## config.mk

```make
export PLATFORM = ihp-sg13g2
export DESIGN_NAME = tff_toggle_arbiter
export DESIGN_NICKNAME = d
export VERILOG_FILES = /design/src/rtl/tff_toggle_arbiter.sv
export SDC_FILE = /design/constraint.sdc
export NUM_CORES = 1
export LEC_CHECK = 0
export BUFFER_PORTS_ARGS = -buffer_cell sg13g2_buf_2
export CAP_MARGIN = 20
export CELL_PAD_IN_SITES_DETAIL_PLACEMENT = 1
export CELL_PAD_IN_SITES_GLOBAL_PLACEMENT = 2
export CORE_AREA = 22 22 85 88
export CTS_CLUSTER_SIZE = 5
export DETAILED_ROUTE_END_ITERATION = 8
export DIE_AREA = 0 0 107 110
export PLACE_DENSITY = 0.67
export SYNTH_ARGS = -nofsm -noshare
export SYNTH_HDL_FRONTEND = slang
export SYNTH_SLANG_ARGS = --single-unit
```

## constraint.sdc

```tcl
create_clock -name clk -period 1.2 [get_ports clk]
set_input_delay 0.24 -clock clk [delete_from_list [all_inputs] [get_ports clk]]
set_output_delay 0.24 -clock clk [all_outputs]
set_load 0.005 [all_outputs]
```

## src/rtl/tff_toggle_arbiter.sv

```systemverilog
// Round-robin arbiter that grants one requester at a time a single toggle of the shared T flip-flop q.
// Define TOGGLE_CNT_EN to add the toggle_cnt port, which counts applied toggles.
module tff_toggle_arbiter #(
  parameter int NREQ    = 4,
  parameter int HOLDOFF = 2,
  parameter int CNT_W   = 8
) (
  input  logic            clk,
  input  logic            reset,
  input  logic [NREQ-1:0] req,
  output logic [NREQ-1:0] gnt,
  output logic            tin,
  output logic            q,
  output logic            busy
`ifdef TOGGLE_CNT_EN
  ,
  output logic [CNT_W-1:0] toggle_cnt
`endif
);

  localparam int IDX_W = $clog2(NREQ);

  typedef enum logic [1:0] {IDLE, GRANT, HOLD} state_t;

  state_t          state;
  state_t          state_nxt;
  logic [IDX_W-1:0] ptr;
  logic [IDX_W-1:0] win_idx;
  logic [IDX_W-1:0] arb_idx;
  logic            arb_found;
  logic [NREQ-1:0] arb_onehot;
  logic [3:0]      hold_cnt;
  int              scan;

  // Scan upward from ptr with wrap-around; the first pending request wins.
  always_comb begin
    arb_found = 1'b0;
    arb_idx   = '0;
    scan      = 0;
    for (int i = 0; i < NREQ; i++) begin
      scan = (int'(ptr) + i) % NREQ;
      if (!arb_found && req[IDX_W'(scan)]) begin
        arb_found = 1'b1;
        arb_idx   = IDX_W'(scan);
      end
    end
    arb_onehot = NREQ'(1) << arb_idx;
  end

  always_ff @(posedge clk or negedge reset) begin
    if (!reset) begin
      state    <= IDLE;
      gnt      <= '0;
      tin      <= 1'b0;
      q        <= 1'b0;
      ptr      <= '0;
      win_idx  <= '0;
      hold_cnt <= '0;
    end else begin
      state <= state_nxt;
      gnt   <= '0;
      tin   <= 1'b0;
      case (state)
        IDLE: begin
          if (state_nxt == GRANT) begin
            gnt     <= arb_onehot;
            tin     <= 1'b1;
            win_idx <= arb_idx;
          end
        end
        GRANT: begin
          q        <= ~q;
          ptr      <= (win_idx == IDX_W'(NREQ - 1)) ? '0 : win_idx + 1'b1;
          hold_cnt <= 4'(HOLDOFF);
        end
        HOLD: begin
          hold_cnt <= (hold_cnt == 4'd0) ? 4'd0 : hold_cnt - 4'd1;
        end
        default: ;
      endcase
    end
  end

  // HOLD leaves on its last counted cycle so it lasts exactly HOLDOFF cycles.
  always_comb begin
    state_nxt = state;
    unique case (state)
      IDLE:    if (arb_found) state_nxt = GRANT;
      GRANT:   state_nxt = (HOLDOFF > 0) ? HOLD : IDLE;
      HOLD:    if (hold_cnt <= 4'd1) state_nxt = IDLE;
      default: state_nxt = IDLE;
    endcase
  end

  always_comb begin
    busy = (state != IDLE);
  end

`ifdef TOGGLE_CNT_EN
  always_ff @(posedge clk or negedge reset) begin
    if (!reset) begin
      toggle_cnt <= '0;
    end else if (state == GRANT) begin
      toggle_cnt <= toggle_cnt + 1'b1;
    end
  end
`endif

endmodule

```

## ihp-sg13g2_excerpts/config.mk

```make
# From ihp-sg13g2/config.mk (excerpt)
# The design's config.mk overrides what is set with ?=.
export DONT_USE_CELLS += \
sg13g2_lgcp_1 \
sg13g2_sighold \
sg13g2_slgcp_1 \
sg13g2_dfrbp_2
export MIN_ROUTING_LAYER    ?= Metal2
export MAX_ROUTING_LAYER    ?= Metal5
```

## ihp-sg13g2_excerpts/tech.lef

```lef
# From ihp-sg13g2/lef/sg13g2_tech.lef (excerpt)
LAYER Metal1
  TYPE ROUTING ;
  DIRECTION HORIZONTAL ;
  PITCH 0.42 ;
  WIDTH 0.16 ;
END Metal1
LAYER Metal2
  TYPE ROUTING ;
  DIRECTION VERTICAL ;
  PITCH 0.48 ;
  WIDTH 0.20 ;
END Metal2
LAYER Metal3
  TYPE ROUTING ;
  DIRECTION HORIZONTAL ;
  PITCH 0.42 ;
  WIDTH 0.20 ;
END Metal3
LAYER Metal4
  TYPE ROUTING ;
  DIRECTION VERTICAL ;
  PITCH 0.48 ;
  WIDTH 0.20 ;
END Metal4
LAYER Metal5
  TYPE ROUTING ;
  DIRECTION HORIZONTAL ;
  PITCH 0.42 ;
  WIDTH 0.20 ;
END Metal5
# From ihp-sg13g2/lef/sg13g2_stdcell.lef (excerpt)
SITE CoreSite
  CLASS CORE ;
  SIZE 0.48 BY 3.78 ;
END CoreSite
```

## ihp-sg13g2_excerpts/setRC.tcl

```tcl
# From ihp-sg13g2/setRC.tcl (excerpt)
# Resistance in kohm and capacitance in pF, per um of wire. Final timing uses extracted values instead.
set_layer_rc -layer Metal2 -resistance 2.53519E-03 -capacitance 1.69121E-04
set_layer_rc -layer Metal3 -resistance 1.54329E-03 -capacitance 1.82832E-04
set_layer_rc -layer Metal4 -resistance 6.31424E-04 -capacitance 1.66454E-04
set_layer_rc -layer Metal5 -resistance 6.84051E-04 -capacitance 8.57431E-05
set_wire_rc -signal -resistance 2.07259E-03 -capacitance 1.73072E-04
set_wire_rc -clock -resistance 2.48603E-03 -capacitance 1.44812E-04
```

## ihp-sg13g2_excerpts/cells.lib

```liberty
/* An excerpt, not the whole library; the values are those that the flow read. It holds, for a
   selection of cell families, the type with the most instances after synthesis of the first run. It
   also covers part of the worst setup path after synthesis of the first run. Some of that path's
   arcs have their delay table, with only the index points near the path's slews and loads. Of an
   arc's conditions, only those that set its delay on the path are kept. The other tables are
   samples, cut to their first index points. Other cells, attributes and tables are omitted. */
/* ihp-sg13g2/lib/sg13g2_stdcell_typ_1p20V_25C.lib */
library (sg13g2_stdcell_typ_1p20V_25C) {
  delay_model : table_lookup;
  capacitive_load_unit (1,pf);
  leakage_power_unit : "1pW";
  time_unit : "1ns";
  voltage_unit : "1V";
  nom_temperature : 25;
  nom_voltage : 1.2;
  operating_conditions (sg13g2_stdcell_typ_1p20V_25C) {
    process : 1;
    temperature : 25;
    voltage : 1.2;
  }
  power_lut_template (POWER_7x7ds1) {
    variable_1 : input_transition_time;
    variable_2 : total_output_net_capacitance;
  }
  lu_table_template (TIMING_DELAY_7x7ds1) {
    variable_1 : input_net_transition;
    variable_2 : total_output_net_capacitance;
  }
  power_lut_template (passive_POWER_7x1ds1) {
    variable_1 : input_transition_time;
  }
  cell (sg13g2_a221oi_1) {
    area : 14.5152;
    pin (Y) {
      direction : "output";
      function : "!((A1*A2)+(B1*B2)+C1)";
      timing () {
        related_pin : "A2";
        timing_sense : negative_unate;
        timing_type : combinational;
        when : "(A1 * B1 * !B2 * !C1)";
        cell_rise (TIMING_DELAY_7x7ds1) {
          index_1 ("0.0186, 0.0966, 0.174");
          index_2 ("0.001, 0.0234");
          values ( \
            "0.118621, 0.318279", \
            "0.148888, 0.349803", \
            "0.16945, 0.373222" \
          );
        }
      }
    }
    pin (A1) {
      direction : "input";
      capacitance : 0.00296655;
    }
    pin (A2) {
      direction : "input";
      capacitance : 0.00300247;
    }
    pin (B1) {
      direction : "input";
      capacitance : 0.00292453;
    }
    pin (B2) {
      direction : "input";
      capacitance : 0.00302059;
    }
    pin (C1) {
      direction : "input";
      capacitance : 0.0028559;
    }
  }
  cell (sg13g2_and3_1) {
    area : 12.7008;
    pin (X) {
      direction : "output";
      function : "(A*B*C)";
      timing () {
        related_pin : "B";
        timing_sense : positive_unate;
        timing_type : combinational;
        cell_rise (TIMING_DELAY_7x7ds1) {
          index_1 ("0.174, 0.3294, 0.6408");
          index_2 ("0.001, 0.0234, 0.039");
          values ( \
            "0.152556, 0.230409, 0.27465", \
            "0.186527, 0.267492, 0.311633", \
            "0.234867, 0.322889, 0.367178" \
          );
        }
      }
    }
    pin (A) {
      direction : "input";
      capacitance : 0.00253572;
    }
    pin (B) {
      direction : "input";
      capacitance : 0.00251441;
    }
    pin (C) {
      direction : "input";
      capacitance : 0.00252248;
    }
  }
  cell (sg13g2_dfrbpq_1) {
    area : 48.9888;
    cell_leakage_power : 510.516;
    pin (Q) {
      direction : "output";
      function : "IQ";
      timing () {
        related_pin : "CLK";
        timing_sense : non_unate;
        timing_type : rising_edge;
        cell_rise (TIMING_DELAY_7x7ds1) {
          index_1 ("0.0186, 0.0966");
          index_2 ("0.001, 0.0234, 0.039");
          values ( \
            "0.156312, 0.221556, 0.264872", \
            "0.193883, 0.259702, 0.303134" \
          );
        }
      }
    }
    pin (CLK) {
      direction : "input";
      capacitance : 0.00276968;
      internal_power () {
        rise_power (passive_POWER_7x1ds1) {
          index_1 ("0.0186, 0.0966, 0.174");
          values ( \
            "0.0110468, 0.0106605, 0.0106869" \
          );
        }
      }
    }
    pin (D) {
      direction : "input";
      capacitance : 0.00141962;
    }
    pin (RESET_B) {
      direction : "input";
      capacitance : 0.00508666;
    }
    ff (IQ,IQN) {
      clear : "RESET_B'";
      clocked_on : "CLK";
      next_state : "D";
    }
  }
  cell (sg13g2_inv_1) {
    area : 5.4432;
    cell_leakage_power : 63.0032;
    pin (Y) {
      direction : "output";
      function : "!(A)";
    }
    pin (A) {
      direction : "input";
      capacitance : 0.00286745;
    }
  }
  cell (sg13g2_mux2_1) {
    area : 18.144;
    pin (X) {
      direction : "output";
      function : "(!S*A0)+(S*A1)";
      timing () {
        related_pin : "S";
        timing_sense : negative_unate;
        timing_type : combinational;
        when : "(A0 * !A1)";
        cell_fall (TIMING_DELAY_7x7ds1) {
          index_1 ("0.0186, 0.0966, 0.174");
          index_2 ("0.001, 0.0234, 0.039");
          values ( \
            "0.138607, 0.204684, 0.240811", \
            "0.171992, 0.237997, 0.274246", \
            "0.193266, 0.259153, 0.295551" \
          );
        }
      }
    }
    pin (A0) {
      direction : "input";
      capacitance : 0.00278055;
    }
    pin (A1) {
      direction : "input";
      capacitance : 0.00288461;
    }
    pin (S) {
      direction : "input";
      capacitance : 0.00505031;
    }
  }
  cell (sg13g2_nand2_1) {
    area : 7.2576;
    cell_leakage_power : 81.2456;
    pin (Y) {
      direction : "output";
      function : "!(A*B)";
    }
    pin (A) {
      direction : "input";
      capacitance : 0.00288593;
    }
    pin (B) {
      direction : "input";
      capacitance : 0.00297812;
    }
  }
  cell (sg13g2_o21ai_1) {
    area : 9.072;
    cell_leakage_power : 126.64;
    pin (Y) {
      direction : "output";
      function : "!((A1+A2)*B1)";
      internal_power () {
        related_pin : "B1";
        rise_power (POWER_7x7ds1) {
          index_1 ("0.0186, 0.0966");
          index_2 ("0.001, 0.0234");
          values ( \
            "0.00172614, 0.00224959", \
            "0.00156982, 0.00200902" \
          );
        }
      }
    }
    pin (A1) {
      direction : "input";
      capacitance : 0.00337155;
    }
    pin (A2) {
      direction : "input";
      capacitance : 0.0033406;
    }
    pin (B1) {
      direction : "input";
      capacitance : 0.00320963;
    }
  }
}
```

; ---- Use of the excerpt's cells after synthesis of the first run
[synth_cell_usage]
columns = cell, count, area_um2
row1 = dfrbpq_1, 15, 734.8
row2 = inv_1, 8, 43.5
row3 = nand2_1, 6, 43.5
row4 = o21ai_1, 5, 45.4
row5 = mux2_1, 2, 36.3
row6 = a221oi_1, 2, 29.0
row7 = and3_1, 2, 25.4
row8 = other types (14), 28, 284.7
row9 = total, 68, 1242.8

; ---- Cell delays on the worst setup path before layout of the first run
; No wires, ideal clock.
[synth_launch]
path_kind = reg2reg
launch_clk_at_ns = 0.0000
[synth_arcs]
columns = cell, pins, edge_in_out, input_slew_ns, output_load_pF, arc_delay_ns, t_out_ns
row1 = dfrbpq_1, CLK->Q, rise->rise, 0.0000, 0.0139, 0.1848, 0.1848
row2 = mux2_1, S->X, rise->fall, 0.0666, 0.0030, 0.1649, 0.3498
row3 = a221oi_1, A2->Y, fall->rise, 0.0346, 0.0140, 0.2414, 0.5911
row4 = and3_1, B->X, rise->rise, 0.2422, 0.0014, 0.1689, 0.7600
[synth_capture]
arrival_ns = 0.7600
required_time_ns = 1.0807
path_slack_ns = 0.3206

==> metrics.csv, run 1 <==
metric;value;unit
largest family of logic cells by synthesized area;simple AND/OR/NAND/NOR gates;
Max rail drop VDD;0.00578;V
simple-gate area share of the yosys netlist;0.190;
Layout Area Growth over Synthesis;14.6;%
Post-route DRC;0;
number of iterations in the first detailed-routing pass;4;
Max FO, Critical Path;5;
minimum period implied by the final worst setup slack;1010;ps
launching element type of the critical path;register;
Mapped Nets;74;
Fin Setup TNS;0;ps
number of endpoints failing setup at the final stage;0;
CP Capture Type;register;
n_diodes;0;
slowest stage delay, CP;300;ps
Non-Filler Cell Area, Final;0.00142;mm²
reg-to-reg startpoint;ptr[1]$_DFFE_PN0P_;
CTS tree;built;
number of max-fanout violations in the final report;0;
post-CTS setup buffer count;0;
Clock Root Buffer;sg13g2_buf_2;
FP Rows;17;
crit-path cells;mux2_1, a221oi_1, and3_1;
cell type contributing the most total cell area after synthesis;sg13g2_dfrbpq_1;
max cap viols;0;
Synth top area share;0.591;
half-perimeter wire length of the detailed placement result;1760;µm
Final Slew Violations;0;
multiplexer share of the synthesized area;0.0453;
Leakage Power;161;nW
post-route core utilization;0.352;
detailed-route via count;562;
count of input and output buffers;12;
via count of the first global-routing pass;581;
DRC violation total after the first TritonRoute iteration;43;
RSZ-0062 raised after global routing;false;
post-CTS sizing;0;
data arrival time of the critical path;1070;ps
fraction of synthesized cell area in xor and xnor cells;0.0234;
CTS clock-pin slew for the worst setup and hold paths;40;ps
layout cell share with drive strength beyond 1;0.213;
post-synthesis compound-gate area fraction;0.115;
Worst Path Class, Setup;register to register;
DIE AREA;0.0118;mm²
total placed instance area;0.00137;mm²
Critical R2R Capture;gnt[1]$_DFF_PN0_;
Final GP Congestion;0.486;
I/O Pins;13;
post-route worst hold slack;263;ps
number of unique standard cell types used by synthesis;21;
layout net count;96;
power per unit of standard cell area;1170;mW/mm²
logic depth of the worst setup path including buffers;3;
latest clock arrival within the worst-skew pair;180;ps
first-pass GRT wire length;3540;µm
count of antenna-violating nets left after detailed routing;0;
worst-case headroom to the max-slew limit;0.878;
global-route Metal2 utilization;0.0743;
maximum clock frequency;0.986;GHz
Tightest Pin Transition;307;ps
run status;finished, final reports clean;
netlist area before placement;0.00124;mm²
sequential-to-total area share from yosys stat;0.591;
Worst setup endpoint;gnt[1]$_DFF_PN0_;
Worst Hold Class;input pin to asynchronous set/reset pin;
total number of clock tree sinks;15;
combined buffer and inverter count along the critical path;0;
Tap Count;0;
CP startpoint;ptr[1]$_DFFE_PN0P_;
required arrival time at the worst endpoint;1260;ps
length in cells of the worst reg-to-reg path;3;
WL/cell;24.9;µm
global-route total usage across every layer;0.0290;
ratio of final minimum period to clock period;0.845;
antenna violations before repair;0;
buffer depth of the longest clock path;2;
Metal4 Track Usage GR;0;
number of hold buffers added after cts;0;
die span in y;110;µm
Top Family by Delay on Critical Path;compound AO/OA/AOI/OAI gates;
worst-case clock skew;2.75;ps
Yosys reg bits;15;
initial cell density of the core;0.308;
horizontal die dimension;107;µm
Max stage delay cell, worst path;sg13g2_a221oi_1;
total wire length after detailed routing;2220;µm
ranking of synthesized cells by area;sg13g2_dfrbpq_1 (59%), sg13g2_o21ai_1 (3.6%), sg13g2_inv_1 (3.5%);
post-synthesis instance total;68;
Hold Violations, Final;0;
vias per inst;6.31;
reg-to-reg slack, setup;190;ps
Syn Area/Cell;18.3;µm²
layer carrying the most global-route usage;Metal2;
synth warn;1;
number of levels in the clock H-tree;2;
GRT Residual Overflow;0;
GR Util Metal3;0.0449;
pin count of the biggest net entering global routing;9;
area of the core;0.00404;mm²
clock buffer count from CTS;5;
final total power;1.67;mW
==> kinds of logic (layout without fill, tap and decap cells) <==
family | after synthesis | count (layout)
xor gates and xnor gates | 2 | 2
buffers and inverters | 8 | 29
muxes | 3 | 3
and+or+nand+nor | 26 | 26
DFF | 15 | 15
AOI/OAI and AO/OA | 14 | 14
==> layout by cell type, fill, tap and decap left out <==
| cell type | n |
|---|---|
| sg13g2_buf_2 | 17 |
| sg13g2_dfrbpq_1 | 15 |
| sg13g2_inv_1 | 9 |
| sg13g2_nand2_1 | 6 |
| sg13g2_o21ai_1 | 5 |
| sg13g2_nor3_1 | 4 |
| sg13g2_a21oi_1 | 4 |
| sg13g2_nor2_1 | 3 |
| sg13g2_or2_1 | 3 |
| sg13g2_a22oi_1 | 3 |
| sg13g2_buf_1 | 3 |
| sg13g2_nand2b_1 | 2 |
| sg13g2_nor4_1 | 2 |
| sg13g2_mux2_1 | 2 |
| sg13g2_a221oi_1 | 2 |
| sg13g2_and3_1 | 2 |
| sg13g2_nor2_2 | 1 |
| sg13g2_nor2b_1 | 1 |
| sg13g2_xnor2_1 | 1 |
| sg13g2_xor2_1 | 1 |
| sg13g2_mux2_2 | 1 |
| sg13g2_or3_1 | 1 |
| sg13g2_nand3_1 | 1 |
==> worst min path at each step <==
stage,from,endpoint,slack [ps],cells past startpoint
2_1_floorplan,q$_DFFE_PN0P_,q$_DFFE_PN0P_,270,1
3_3_place_gp,q$_DFFE_PN0P_,q$_DFFE_PN0P_,270,1
3_5_place_dp,q$_DFFE_PN0P_,q$_DFFE_PN0P_,280,1
4_1_cts,reset,gnt[3]$_DFF_PN0_,260,1
5_1_grt,reset,gnt[3]$_DFF_PN0_,250,1
6_report,reset,gnt[3]$_DFF_PN0_,260,1
==> sequential cells by signal (all words and copies together) (netlist names) <==
name      flops
gnt           4
hold_cnt      4
ptr           2
q             1
state         2
win_idx       2
==> Yosys cell counts, drive strengths merged <==
library cell	count
a21oi	4
a221oi	2
a22oi	3
and3	2
dfrbpq	15
inv	8
mux2	3
nand2	6
nand2b	2
nand3	1
nor2	4
nor2b	1
nor3	4
nor4	2
o21ai	5
or2	3
or3	1
xnor2	1
xor2	1
==> through the flow <==
stage | setup WS, ps | instances
2_1_floorplan | 321 | 68
3_3_place_gp | 199 | 83
3_5_place_dp | 150 | 83
4_1_cts | 162 | 89
5_1_grt | 90.8 | 89
6_report | 186 | 89
==> routing by layer <==
metal	routed length, µm	up-vias	part of all wire
Metal1	-	289	-
Metal2	1260	263	0.57
Metal5	0	-	0
Metal4	31	0	0.014
Metal3	924	10	0.42
==> final cells by class <==
class	count	area, µm²
multi-input combinational	45	464
inverter	8	43.5
clock buffer	5	45.4
clock inverter	1	5.44
fill	291	2620
sequential	15	735
timing repair buffer	15	131
==> power by group <==
part / total (mW) / internal, mW / switching, mW
combinational: 0.457 / 0.228 / 0.229
sequential: 1.02 / 0.933 / 0.0905
clock: 0.188 / 0.0845 / 0.103
Power figures use the tool's default switching activity.
==> inputs of run 2 (changes only) <==
--- a/config.mk
+++ b/config.mk
@@ -9,11 +9,11 @@
 export CAP_MARGIN = 20
 export CELL_PAD_IN_SITES_DETAIL_PLACEMENT = 1
 export CELL_PAD_IN_SITES_GLOBAL_PLACEMENT = 2
-export CORE_AREA = 22 22 85 88
+export CORE_AREA = 22 22 86 89
 export CTS_CLUSTER_SIZE = 5
 export DETAILED_ROUTE_END_ITERATION = 8
-export DIE_AREA = 0 0 107 110
-export PLACE_DENSITY = 0.67
+export DIE_AREA = 0 0 108 111
+export PLACE_DENSITY = 0.68
 export SYNTH_ARGS = -nofsm -noshare
 export SYNTH_HDL_FRONTEND = slang
 export SYNTH_SLANG_ARGS = --single-unit
==> constraint.sdc (replaced) <==
create_clock -name clk -period 0.9 [get_ports clk]
set_input_delay 0.18 -clock clk [delete_from_list [all_inputs] [get_ports clk]]
set_output_delay 0.18 -clock clk [all_outputs]
set_load 0.005 [all_outputs]
==> metrics.csv, run 2 (synthesis results as in run 1) <==
metric;value;unit
Placed Instances;93;
initial cell density of the core;0.303;
Critical R2R Capture;gnt[1]$_DFF_PN0_;
CTS clock-pin slew for the worst setup and hold paths;50;ps
global-route total usage across every layer;0.0299;
post-route worst hold slack;238;ps
latest clock arrival within the worst-skew pair;180;ps
launching element type of the critical path;register;
crit-path cells;buf_8, nand2_2, a221oi_1, or2_1, and3_1;
number of iterations in the first detailed-routing pass;4;
maximum clock frequency;1.11;GHz
post-route core utilization;0.377;
Worst Path Class, Setup;register to register;
worst slack, placed;-47.3;ps
ratio of final minimum period to clock period;1.00;
max cap viols;0;
I/O Pins;13;
Fin Setup TNS;-0.829;ps
Non-Filler Cell Area, Final;0.00155;mm²
number of hold buffers added after cts;0;
Top Family by Delay on Critical Path;simple AND/OR/NAND/NOR gates;
worst-case setup margin in the final layout;-0.829;ps
number of endpoints failing setup at the final stage;1;
Post-route DRC;0;
number of max-fanout violations in the final report;0;
final total power;2.38;mW
vias per inst;5.88;
WL/cell;23.5;µm
via count of the first global-routing pass;629;
Final Slew Violations;0;
GRT Residual Overflow;0;
DIE AREA;0.0120;mm²
detailed-route via count;582;
Max FO, Critical Path;3;
total wire length after detailed routing;2320;µm
Tap Count;0;
count of input and output buffers;12;
length in cells of the worst reg-to-reg path;5;
area of the core;0.00410;mm²
Tightest Pin Transition;212;ps
data arrival time of the critical path;970;ps
combined buffer and inverter count along the critical path;1;
FP Rows;17;
reg-to-reg startpoint;ptr[1]$_DFFE_PN0P_;
required arrival time at the worst endpoint;970;ps
power per unit of standard cell area;1540;mW/mm²
Worst Hold Class;input pin to asynchronous set/reset pin;
slowest stage delay, CP;210;ps
run status;finished, violations left;
number of levels in the clock H-tree;2;
first-pass GRT wire length;3700;µm
worst-case clock skew;3.09;ps
Hold Violations, Final;0;
non-filler instance count after layout;99;
horizontal die dimension;108;µm
layout cell share with drive strength beyond 1;0.303;
DRC violation total after the first TritonRoute iteration;52;
antenna violations before repair;0;
CTS tree;built;
pin count of the biggest net entering global routing;8;
worst-case headroom to the max-slew limit;0.916;
Clock Root Buffer;sg13g2_buf_2;
half-perimeter wire length of the detailed placement result;1830;µm
n_diodes;0;
RSZ-0062 raised after global routing;true;
clock buffer count from CTS;5;
CP Capture Type;register;
most frequent cells in the layout;sg13g2_buf_2 (20), sg13g2_dfrbpq_1 (13), sg13g2_inv_1 (9), sg13g2_buf_1 (8);
CP startpoint;ptr[1]$_DFFE_PN0P_;
largest registers ranked by flip-flop count;gnt (4), hold_cnt (4);
total number of clock tree sinks;15;
failing checks;setup timing;
die span in y;111;µm
Leakage Power;157;nW
Max stage delay cell, worst path;sg13g2_a221oi_1;
commonest non-fill, non-tap cell in the layout;sg13g2_buf_2;
Layout Area Growth over Synthesis;24.4;%
reg-to-reg slack, setup;-0.8;ps
layout net count;106;
Max rail drop VDD;0.00520;V
buffer depth of the longest clock path;2;
Final GP Congestion;0.488;
total placed instance area;0.00146;mm²
count of antenna-violating nets left after detailed routing;0;
minimum period implied by the final worst setup slack;901;ps
==> run 2: cell count changes in the layout (fill, tap and decap cells not counted), sizes merged <==
cell,previous run,this run
buf,20,30
==> run 2: worst max path at each step <==
stage,endpoint,slack [ps],cells past startpoint
floorplan,gnt[1]$_DFF_PN0_,20,3
global placement,win_idx[0]$_DFFE_PN0P_,-50,5
detailed placement,win_idx[0]$_DFFE_PN0P_,-50,5
CTS,gnt[0]$_DFF_PN0_,2,7
global route,gnt[1]$_DFF_PN0_,-50,5
finish,gnt[1]$_DFF_PN0_,-0.8,5
==> run 2: repair_timing <==
action / 4_1_cts / 5_1_grt
endpoints found under the setup margin: 5 / 8
hold endpoints to repair: 0 / 0
gates resized for setup: 1 / 8
gates cloned: 0 / 0
setup buffers: 0 / 0
pin swaps: 2 / 4
==> run 2: area by class of cell <==
| cell class | instances | area (µm²) |
|---|---|---|
| multi-input cells | 45 | 481 |
| clock inverters | 1 | 5.44 |
| flip-flops and latches | 15 | 738 |
| repair buffers | 25 | 232 |
| fillers | 299 | 2560 |
| inverters | 8 | 43.5 |
| clock buffers | 5 | 45.4 |
==> run 2: per-layer routing <==
layer | GRT usage | routed length [µm] | up-vias
Metal1 | - | - | 310
Metal2 | 0.0804 | 1350 | 266
Metal3 | 0.0445 | 948 | 6
Metal4 | 0 | 27 | 0
Metal5 | 0 | 0 | -
==> run 2: power breakdown <==
group | internal (mW) | switching (mW) | total (mW)
registers | 1.25 | 0.130 | 1.38
clock network | 0.113 | 0.153 | 0.266
logic | 0.399 | 0.333 | 0.731
==> inputs of run 3 (changes only) <==
--- a/config.mk
+++ b/config.mk
@@ -13,7 +13,7 @@
 export CTS_CLUSTER_SIZE = 5
 export DETAILED_ROUTE_END_ITERATION = 8
 export DIE_AREA = 0 0 108 111
-export PLACE_DENSITY = 0.68
+export PLACE_DENSITY = 0.79
 export SYNTH_ARGS = -nofsm -noshare
 export SYNTH_HDL_FRONTEND = slang
 export SYNTH_SLANG_ARGS = --single-unit
==> metrics.csv, run 3 (synthesis results as in run 1) <==
metric;value;unit
run status;finished, final reports clean;
max cap viols;0;
RSZ-0062 raised after global routing;true;
maximum clock frequency;1.14;GHz
I/O Pins;13;
number of hold buffers added after cts;0;
worst-case clock skew;8.07;ps
Worst Path Class, Setup;register to register;
layout cell share with drive strength beyond 1;0.287;
most frequent cells in the layout;sg13g2_buf_2 (20), sg13g2_dfrbpq_1 (13), sg13g2_inv_1 (8), sg13g2_nand2_1 (6), sg13g2_o21ai_1 (5);
first-pass GRT wire length;3690;µm
worst-case headroom to the max-slew limit;0.916;
Leakage Power;160;nW
clock buffer count from CTS;5;
Max FO, Critical Path;4;
CP Capture Type;register;
launching element type of the critical path;register;
GRT Residual Overflow;0;
Fin Setup TNS;0;ps
ratio of final minimum period to clock period;0.977;
vias per inst;6.21;
number of levels in the clock H-tree;2;
WL/cell;24.2;µm
worst slack, placed;-23.3;ps
largest registers ranked by flip-flop count;gnt (4), hold_cnt (4);
dominant cell type by count on the critical path;sg13g2_buf_2;
via count of the first global-routing pass;602;
initial cell density of the core;0.303;
commonest non-fill, non-tap cell in the layout;sg13g2_buf_2;
area of the core;0.00410;mm²
CTS clock-pin slew for the worst setup and hold paths;50;ps
Layout Area Growth over Synthesis;19.3;%
antenna violations before repair;0;
pin count of the biggest net entering global routing;9;
DIE AREA;0.0120;mm²
DRC violation total after the first TritonRoute iteration;62;
number of max-fanout violations in the final report;0;
number of endpoints failing setup at the final stage;0;
number of iterations in the first detailed-routing pass;4;
Final GP Congestion;0.508;
Final Slew Violations;0;
horizontal die dimension;108;µm
Clock Root Buffer;sg13g2_buf_2;
Max stage delay cell, worst path;sg13g2_dfrbpq_2;
FP Rows;17;
total wire length after detailed routing;2270;µm
Tightest Pin Transition;210;ps
total number of clock tree sinks;15;
slowest stage delay, CP;210;ps
global-route total usage across every layer;0.0289;
n_diodes;0;
Tap Count;0;
latest clock arrival within the worst-skew pair;180;ps
detailed-route via count;584;
crit-path cells;mux2_1, a221oi_1, buf_2, buf_2, nor3_1;
Max rail drop VDD;0.00795;V
layout net count;101;
buffer depth of the longest clock path;2;
count of antenna-violating nets left after detailed routing;0;
required arrival time at the worst endpoint;960;ps
data arrival time of the critical path;940;ps
Worst Hold Class;input pin to asynchronous set/reset pin;
CTS tree;built;
minimum period implied by the final worst setup slack;880;ps
half-perimeter wire length of the detailed placement result;1710;µm
Post-route DRC;0;
die span in y;111;µm
worst-case setup margin in the final layout;20.4;ps
count of input and output buffers;12;
power per unit of standard cell area;1560;mW/mm²
Hold Violations, Final;0;
-- run 3: worst paths after layout --
| path | to | slack, ps | cells past startpoint | startpoint |
|---|---|---|---|---|
| worst min register to register | q$_DFFE_PN0P_ | 290 | 1 | q$_DFFE_PN0P_ |
| min in group clk | q$_DFFE_PN0P_ | 290 | 1 | q$_DFFE_PN0P_ |
| worst max register to register | gnt[0]$_DFF_PN0_ | 20 | 5 | ptr[1]$_DFFE_PN0P_ |
| worst max-delay path | gnt[0]$_DFF_PN0_ | 20 | 5 | ptr[1]$_DFFE_PN0P_ |
| max in group asynchronous | gnt[0]$_DFF_PN0_ | 470 | 2 | reset |
| worst min-delay path | ptr[1]$_DFFE_PN0P_ | 250 | 1 | reset |
-- run 3: repair_timing --
action	in CTS	in global routing
pin swaps	1	1
setup buffers	1	0
endpoints found under the setup margin	5	8
gates resized for setup	0	5
-- run 3: per-layer routing --
layer   track usage  vias up  routed length, µm
Metal4            0        0                 53
Metal2       0.0747      272               1240
Metal1            -      300                  -
Metal3       0.0451       12                982
Metal5            0        -                  0
-- run 3: power breakdown --
part | internal [mW] | switching, mW
clock | 0.113 | 0.153
sequential | 1.25 | 0.116
combinational | 0.350 | 0.335
-- run 3: per-stage QoR --
step                      hold slack [ps]  power, mW  cells  area [µm²]  utilization
after floorplan                       268       1.76     68        1240            -
after global placement                274       2.02     87        1410        0.344
after detailed placement              278       2.04     87        1410        0.344
after CTS                             248       2.32     94        1470        0.359
after global routing                  234       2.46     94        1480        0.361
final                                 253       2.32     94        1480        0.361
-- run 3: critical path, delay by kind of cell (launching register included) --
family | cells | cell delay (ps)
AND/OR/NAND/NOR | 1 | 30
buffers and inverters | 2 | 200
AO/OA/AOI/OAI | 1 | 160
multiplexers | 1 | 160
flip-flops | 1 | 210
-- run 3: final cells by class --
class	instances	area [µm²]
fill	300	2620
clock inverter	1	5.44
inverter	8	45.4
multi-input combinational	45	468
clock buffer	5	45.4
sequential	15	738
timing repair buffer	20	180
